## src/rtl/xvc_pkg.sv

```systemverilog
// Shared types and helpers for the XVC JTAG shift engine.
package xvc_pkg;

    typedef enum logic [1:0] {
        IDLE = 2'd0,
        LOW  = 2'd1,
        HIGH = 2'd2,
        DONE = 2'd3
    } shift_state_t;

    localparam int XVC_WORD_W = 32;

    // With a 2-flop TDO synchronizer the HIGH phase needs at least 3 cycles
    // so the synchronized sample lands before the falling TCK edge.
    function automatic int tck_div_eff(input int tck_div);
        return (tck_div < 3) ? 3 : tck_div;
    endfunction

endpackage

```

## src/rtl/xvc_tck_gen.sv

```systemverilog
// TCK half-period timer: down-counter with terminal-count strobe and phase toggle.
module xvc_tck_gen
    import xvc_pkg::*;
#(
    parameter int DIV = 4
) (
    input  logic clk100,
    input  logic reset,
    input  logic run,
    output logic phase,
    output logic phase_end
);

    localparam int CW = (DIV > 1) ? $clog2(DIV) : 1;
    localparam logic [CW-1:0] RELOAD = CW'(DIV - 1);

    logic [CW-1:0] cnt;

    assign phase_end = run && (cnt == '0);

    // Phase is held low while idle so TCK parks low between commands.
    always_ff @(posedge clk100 or posedge reset) begin
        if (reset) begin
            cnt   <= RELOAD;
            phase <= 1'b0;
        end else if (!run) begin
            cnt   <= RELOAD;
            phase <= 1'b0;
        end else if (phase_end) begin
            cnt   <= RELOAD;
            phase <= ~phase;
        end else begin
            cnt   <= cnt - CW'(1);
        end
    end

endmodule

```

## src/rtl/xvc_jtag_shifter.sv

```systemverilog
// Executes one XVC shift segment on the JTAG pins and returns the captured TDO vector.
// Optional macro XVC_TDO_SYNC_EN adds a 2-flop TDO synchronizer and stretches the TCK phases.
module xvc_jtag_shifter
    import xvc_pkg::*;
#(
    parameter int WORD_W  = XVC_WORD_W,
    parameter int TCK_DIV = 4
) (
    input  logic                       clk100,
    input  logic                       reset,
    input  logic                       start,
    input  logic [$clog2(WORD_W+1)-1:0] length,
    input  logic [WORD_W-1:0]          tms_vec,
    input  logic [WORD_W-1:0]          tdi_vec,
    output logic                       busy,
    output logic                       done,
    output logic [WORD_W-1:0]          tdo_vec,
    output logic                       tck,
    output logic                       tms,
    output logic                       tdi,
    input  logic                       tdo
);

    localparam int LW = $clog2(WORD_W + 1);
    localparam int IW = (WORD_W > 1) ? $clog2(WORD_W) : 1;

    logic tdo_cap;

`ifdef XVC_TDO_SYNC_EN
    localparam int DIV_EFF = tck_div_eff(TCK_DIV);

    logic tdo_meta;
    logic tdo_sync;

    always_ff @(posedge clk100 or posedge reset) begin
        if (reset) begin
            tdo_meta <= 1'b0;
            tdo_sync <= 1'b0;
        end else begin
            tdo_meta <= tdo;
            tdo_sync <= tdo_meta;
        end
    end

    assign tdo_cap = tdo_sync;
`else
    localparam int DIV_EFF = TCK_DIV;

    assign tdo_cap = tdo;
`endif

    shift_state_t      state, state_nx;
    logic [LW-1:0]     len_sat;
    logic [LW-1:0]     len_q;
    logic [IW-1:0]     bit_idx;
    logic [WORD_W-1:0] tms_sh, tdi_sh;
    logic [WORD_W-1:0] tms_nx, tdi_nx;
    logic              last_bit;
    logic              phase_end;
    logic              tck_phase;

    assign len_sat  = (length > LW'(WORD_W)) ? LW'(WORD_W) : length;
    assign last_bit = (LW'(bit_idx) == (len_q - LW'(1)));
    assign tms_nx   = tms_sh >> 1;
    assign tdi_nx   = tdi_sh >> 1;

    xvc_tck_gen #(
        .DIV (DIV_EFF)
    ) u_tck_gen (
        .clk100    (clk100),
        .reset     (reset),
        .run       (busy),
        .phase     (tck_phase),
        .phase_end (phase_end)
    );

    assign tck = tck_phase;

    always_ff @(posedge clk100 or posedge reset) begin
        if (reset) begin
            state <= IDLE;
        end else begin
            state <= state_nx;
        end
    end

    always_comb begin
        state_nx = state;
        case (state)
            IDLE: if (start) state_nx = (len_sat == '0) ? DONE : LOW;
            LOW:  if (phase_end) state_nx = HIGH;
            HIGH: if (phase_end) state_nx = last_bit ? DONE : LOW;
            DONE: state_nx = IDLE;
            default: state_nx = IDLE;
        endcase
    end

    always_comb begin
        busy = (state == LOW) || (state == HIGH);
        done = (state == DONE);
    end

    // Next TMS/TDI bit is set up on the falling TCK edge; both hold after completion.
    always_ff @(posedge clk100 or posedge reset) begin
        if (reset) begin
            len_q   <= '0;
            bit_idx <= '0;
            tms_sh  <= '0;
            tdi_sh  <= '0;
            tdo_vec <= '0;
            tms     <= 1'b1;
            tdi     <= 1'b0;
        end else begin
            case (state)
                IDLE: begin
                    if (start) begin
                        tdo_vec <= '0;
                        if (len_sat != '0) begin
                            len_q   <= len_sat;
                            bit_idx <= '0;
                            tms_sh  <= tms_vec;
                            tdi_sh  <= tdi_vec;
                            tms     <= tms_vec[0];
                            tdi     <= tdi_vec[0];
                        end
                    end
                end
                HIGH: begin
                    if (phase_end) begin
                        tdo_vec[bit_idx] <= tdo_cap;
                        if (!last_bit) begin
                            bit_idx <= bit_idx + IW'(1);
                            tms_sh  <= tms_nx;
                            tdi_sh  <= tdi_nx;
                            tms     <= tms_nx[0];
                            tdi     <= tdi_nx[0];
                        end
                    end
                end
                default: ;
            endcase
        end
    end

endmodule

```

## config.mk

```make
export PLATFORM = asap7
export DESIGN_NAME = xvc_jtag_shifter
export DESIGN_NICKNAME = d
export VERILOG_FILES = /design/src/rtl/xvc_pkg.sv /design/src/rtl/xvc_tck_gen.sv /design/src/rtl/xvc_jtag_shifter.sv
export SDC_FILE = /design/constraint.sdc
export NUM_CORES = 1
export LEC_CHECK = 0
export ABC_AREA = 1
export BUFFER_PORTS_ARGS = -buffer_cell BUFx2_ASAP7_75t_R
export CAP_MARGIN = 20
export CORE_AREA = 1 1 15.6 15.8
export CORNER = TC
export DETAILED_ROUTE_END_ITERATION = 16
export DIE_AREA = 0 0 16.6 16.8
export GPL_ROUTABILITY_DRIVEN = 0
export PLACE_DENSITY_LB_ADDON = 0.3
export SYNTH_ARGS = -nofsm -noshare
export SYNTH_HDL_FRONTEND = slang
export SYNTH_SLANG_ARGS = --single-unit
export TNS_END_PERCENT = 10
```

## constraint.sdc

```tcl
# times in ps, capacitances in fF
create_clock -name clk100 -period 610 [get_ports clk100]
set_input_delay 122 -clock clk100 [delete_from_list [all_inputs] [get_ports clk100]]
set_output_delay 122 -clock clk100 [all_outputs]
set_load 1 [all_outputs]
```

* Word level (Yosys, flattened, before mapping)
Cells that the tools add are included.
** Storage, ports and cells
- Logic and storage cells :: 81
- Bits in registers :: 114
- Input bits :: 74
- Output and inout port bits :: 37
** Operators by class
- Multiplexer cells :: 42
- Magnitude comparators :: 3
- Bitwise logic cells :: 1
- $add $sub $neg :: 3
- Equality and inequality tests :: 10
- Reductions and logical operators :: 12
** Operators with widths (count)
- $mux W32 :: 10
- $pmux W32 S2 :: 3
- $bwmux W32 :: 1
- $mux W5 :: 4
- $mux W2 :: 7
- $ne A2 B2 Y1 const B :: 6
- $mux W1 :: 11
- $pmux W5 S2 :: 1
- $reduce_and A3 Y1 :: 3
- $pmux W2 S4 :: 1
- $eq A5 B6 Y1 :: 1
- $gt A6 B6 Y1 const B :: 1
- $logic_not A6 Y1 :: 1
- $lt A5 B6 Y1 const B :: 1
- $mux W6 :: 1
- $reduce_bool A6 Y1 :: 1
- $sub A6 B1 Y6 const B :: 1
- $add A5 B1 Y5 const B :: 1
- $demux W1 S5 :: 1
- $ge A5 B1 Y1 const B :: 1
- $reduce_and A5 Y1 :: 1
- $eq A2 B2 Y1 const B :: 2
- $logic_not A2 Y1 :: 2
- $pmux W1 S2 :: 2
- 6 further kinds :: 7

* Longest topological paths before layout
- Depth in word-level cells :: 7
- Mapped depth :: 12
- Gate-level depth less buffers :: 9

* Cells and area by module
Synthesis repeated with hierarchy kept, for this count alone.
** Unflattened totals
- Cell total of the unflattened synthesis :: 862
- Area total of the unflattened synthesis :: 115.707 um^2
** Modules (own cells, without submodules)
- xvc_jtag_shifter :: seq. area each 41.320 um^2, cells an instance 845, instances 1, area an instance 113.330 um^2
- xvc_tck_gen :: seq. area each 1.137 um^2, cells an instance 17, instances 1, area an instance 2.377 um^2

* Least setup slack after synthesis
Ideal clock, no wire load.
- Path type :: input port to flip-flop
- From :: input port start
- To :: register tdi_sh[13]
- Path buffers :: 4
- Path slack :: 245.7 ps
- Library setup time :: 22.7 ps
- Stages on the path :: 10
- Required time :: 587.3 ps
- Arrival :: 341.6 ps
- Cells stage by stage :: AND3x1 AO21x1 BUFx3 OAI21x1 BUFx3 AOI21x1 BUFx3 BUFx6f NAND2x1 NAND2x1
** Between the ends
- Word-level cells in the longest chain between the ends :: 2
** Ends and longest elaborated chain
- start: declaration :: RTL line xvc_jtag_shifter.sv:11 : input logic start,
- $ne A2 B2 Y1 (no source line)
- $reduce_and A5 Y1 (no source line)
- end signal: assignment :: RTL line xvc_jtag_shifter.sv:122 : tdi_sh <= tdi_vec;
- end signal: assignment :: RTL line xvc_jtag_shifter.sv:134 : tdi_sh <= tdi_nx;
- end: declaration :: RTL line xvc_jtag_shifter.sv:56 : logic [WORD_W-1:0] tms_sh, tdi_sh;
Every way passes these cells.
A chain may end at the register's enable or synchronous reset.

* Worst setup path after layout
- From :: register state[0]
- To :: output port busy
** Between the ends
- Word-level cells in the longest chain between the ends :: 2
- Elaborated cells between the ends (all ways) :: 3
- Those cells by class :: 2 x eq/ne; 1 x reduce/logical
** Ends and longest elaborated chain
- start: declaration :: RTL line xvc_jtag_shifter.sv:52 : shift_state_t state, state_nx;
- start signal: assignment :: RTL line xvc_jtag_shifter.sv:83 : state <= state_nx;
- $eq A2 B1 Y1 / $eq A2 B2 Y1 (equally long branches) :: RTL line xvc_jtag_shifter.sv:99 : busy = (state == LOW) || (state == HIGH);
- $logic_or A1 B1 Y1 (*) :: RTL line xvc_jtag_shifter.sv:99
- end: declaration :: RTL line xvc_jtag_shifter.sv:15 : output logic busy,
Mark *: on every way between the ends. The rest lies on a longest branch, timed or not.

==> results by group <==
Run status
  • Status: completed

Floorplan
  • Die W: around 17 µm
  • Die area: roughly 280 µm²
  • Area of the core: 212 µm²
  • Row cnt: 54
  • I/O Pins: between 100 and 150
  • Initial Utilization: between 40 and 50%
  • Die Span Y: around 17 µm

Power and ir drop
  • Power Density: approximately 2300 nW/µm²
  • Leakage power: 87.4 nW
  • VDD IR-drop max: between 1000 and 1500 µV

Synthesis
  • Syn Std Cell Area: 104 µm²
  • Most used DFF post-synth: DFFASRHQNx1
  • Netlist cell types: 23
  • Synth Instances: approximately 840
  • Dominant cell type by area after synthesis: DFFASRHQNx1
  • Mean Syn Cell Area: ~0.12 µm²
  • Post-synth top area share: 40.9%
  • Synth area leaders: DFFASRHQNx1 41%, NAND2x1 14%, OAI21x1 11%
  • Post-synth ARST share: 100%
  • Top-count cell post-synth: NAND2x1
  • Yosys reg bits: 112
  • YS warnings: 1
  • Top cells by count, synth: 171 x NAND2x1, 135 x INVx1, 112 x DFFASRHQNx1, 98 x OAI21x1, 87 x AO21x1
  • Post-synthesis sequential area ratio: 40.9%

Clock tree
  • Post_cts resized: 0
  • TritonCTS Sinks: around 110
  • Num CTS Buffers: 9
  • Root Driver: BUFx4
  • TritonCTS clock tree: done
  • Post-CTS Repair Setup Buffers: 0
  • # H-tree levels: 3
  • Reg clk slew, reported paths: 32 ps
  • CTS Hold Bufs: 0
  • Max Root-Sink Buffers: 2
  • Worst skew pair latency: ~68 ps

Timing
  • Actual slew at the worst max-slew pin: about 200 ps
  • RSZ-0062 raised after global routing: false
  • Final setup viols: 0
  • Final Skew: 5.46 ps
  • Endpoints failing hold: 0
  • Post-layout minimum cycle time: 491 ps
  • Hold Slack: 64.2 ps
  • Max Freq: just over 2 GHz
  • Max-slew headroom at the worst pin: a little over a third
  • Max-slew violations: 0
  • Tcrit/Tclk final: around four fifths
  • TNS Setup: 0 ps

Global routing
  • Global Route Usage Sum: 9.24%
  • Number of global-route vias before repair: ~7100
  • Largest net degree at the start of global routing: 70
  • Total gr overflow: 0
  • First-pass GRT wire length: about 3.4 mm

Drt
  • Routed Antenna Nets: 0
  • Post-Route WL: 2.12 mm
  • Vias: 7681
  • DRC viols: 0
  • DR pass1 iterations: 4
  • First DRT Iteration DRCs: approximately 280
  • Drt wl/cell: roughly 1.9 µm
  • Vias per cell: between 6 and 7

Worst setup path
  • Slowest CP cell: DFFASRHQNx1
  • Crit path kind: reg2out
  • WP data required: 488 ps
  • Critical Path, Cell by Cell: BUFx3 -> NOR2x1 -> NOR2x1 -> INVx1 -> BUFx2
  • Kind of cell adding the most delay to the critical path: buffers and inverters
  • Worst-path fanout max: 60
  • Buffers plus inverters on the worst setup path: 3
  • CP endpoint kind: primary output
  • Crit path DAT: roughly 370 ps
  • CP startpoint kind: register
  • Critical path's largest stage delay: roughly 93 ps
  • Most used cell, CP: NOR2x1

Placement
  • Placed wire-length estimate: 1.33 mm
  • IO Port Bufs: 110

Job
  • Max cap viols: 0

Hold path
  • Hold crit path type: reg2reg

Cells and area
  • Antenna diode count: 0
  • Syn-to-layout area delta: 13.5%
  • Share of post-route cells with drive strength above 1: between 10% and 20%
  • Post-layout nets: 1087
  • Fill count: 1210
-- logic make-up after synthesis --
family	share of synthesized area, %
AOI/OAI and AO/OA	23.5
DFF	40.9
and+or+nand+nor	24.8
xor gates and xnor gates	0.464
buffers and inverters	10.2
other	0.0422
-- cell type report --
cell class | count | area, µm² | area share [%]
Clock buffer | 12 | 1.37 | 1.16
Clock inverter | 2 | 0.175 | 0.149
Inverter | 136 | 6.02 | 5.12
Multi-Input combinational cell | 524 | 50.6 | 43.0
Sequential cell | 112 | 42.5 | 36.1
Tap cell | 108 | 3.15 | 2.68
Tie cell | 112 | 4.90 | 4.16
Timing Repair Buffer | 118 | 9.01 | 7.66
-- metrics by stage --
step | cells | instance area [µm²] | total power [W] | setup WS, ps | utilization [%]
6_report | 1124 | 118 | 0.000269 | 119 | 55.6
2_1_floorplan | 946 | 109 | 0.000151 | 57.8 | -
4_1_cts | 1124 | 118 | 0.000272 | 118 | 55.6
3_3_place_gp | 1110 | 116 | 0.000162 | 160 | 54.8
3_5_place_dp | 1110 | 116 | 0.000162 | 156 | 54.8
5_1_grt | 1124 | 118 | 0.000278 | 101 | 55.6
-- registers in the layout, summed over array words and instances, names as in the netlist --
signal,flops
tms,1
len_q,6
u_tck_gen.phase,1
tms_sh,31
state,2
u_tck_gen.cnt,2
bit_idx,5
tdi_sh,32
tdo_vec,32
-- worst paths after layout --
check,from,to,slack (ps),depth (start not counted)
worst max register to register,state[0]$_DFFE_PP0P_,tms_sh[20]$_DFFE_PP0P_,144,8
worst max-delay path,state[0]$_DFFE_PP0P_,busy,119,5
worst min-delay path,tdi_sh[16]$_DFFE_PP0P_,tdi_sh[16]$_DFFE_PP0P_,64,3
min in group asynchronous,reset,tdo_vec[2]$_DFFE_PP0P_,96,2
worst min register to register,tdi_sh[16]$_DFFE_PP0P_,tdi_sh[16]$_DFFE_PP0P_,64,3
max in group asynchronous,reset,tms_sh[3]$_DFFE_PP0P_,386,3
-- tightest hold or removal path: stages (launching register included) --
cell	delay, ps
DFFASRHQNx1	56
INVx1	11
OAI21x1	8
NAND2x1	8
-- layer usage --
layer  global-route usage, %  vias to the layer above  wire (µm)
M7                         0                        -          0
M6                         0                        0          0
M5                      2.13                        0         60
M4                      1.96                       66        182
M3                      19.0                      449       1080
M2                      22.0                     4254        805
M1                         -                     2912          -
-- power by group --
group | internal (W) | switching (W) | leakage, nW
clock | 0.0000425 | 0.0000696 | 1.89
sequential | 0.000129 | 0.000000201 | 17.0
combinational | 0.0000120 | 0.0000166 | 68.6
-- placed cells by master (no fill, tap or decap), drive strengths merged --
cell type and instances:
DFFASRHQN 112, XOR2 2, INV 138, XNOR2 1, NOR3 1, AO22 13
AO21 87, NAND3 2, OR3 8, TIEHI 112, NOR2 26, OAI22 2
AND2 8, AOI21 7, OAI21 98, AO32 15, NAND2 171, OA21 8
AND3 75, BUF 130
(Power assumes the default switching activity.)
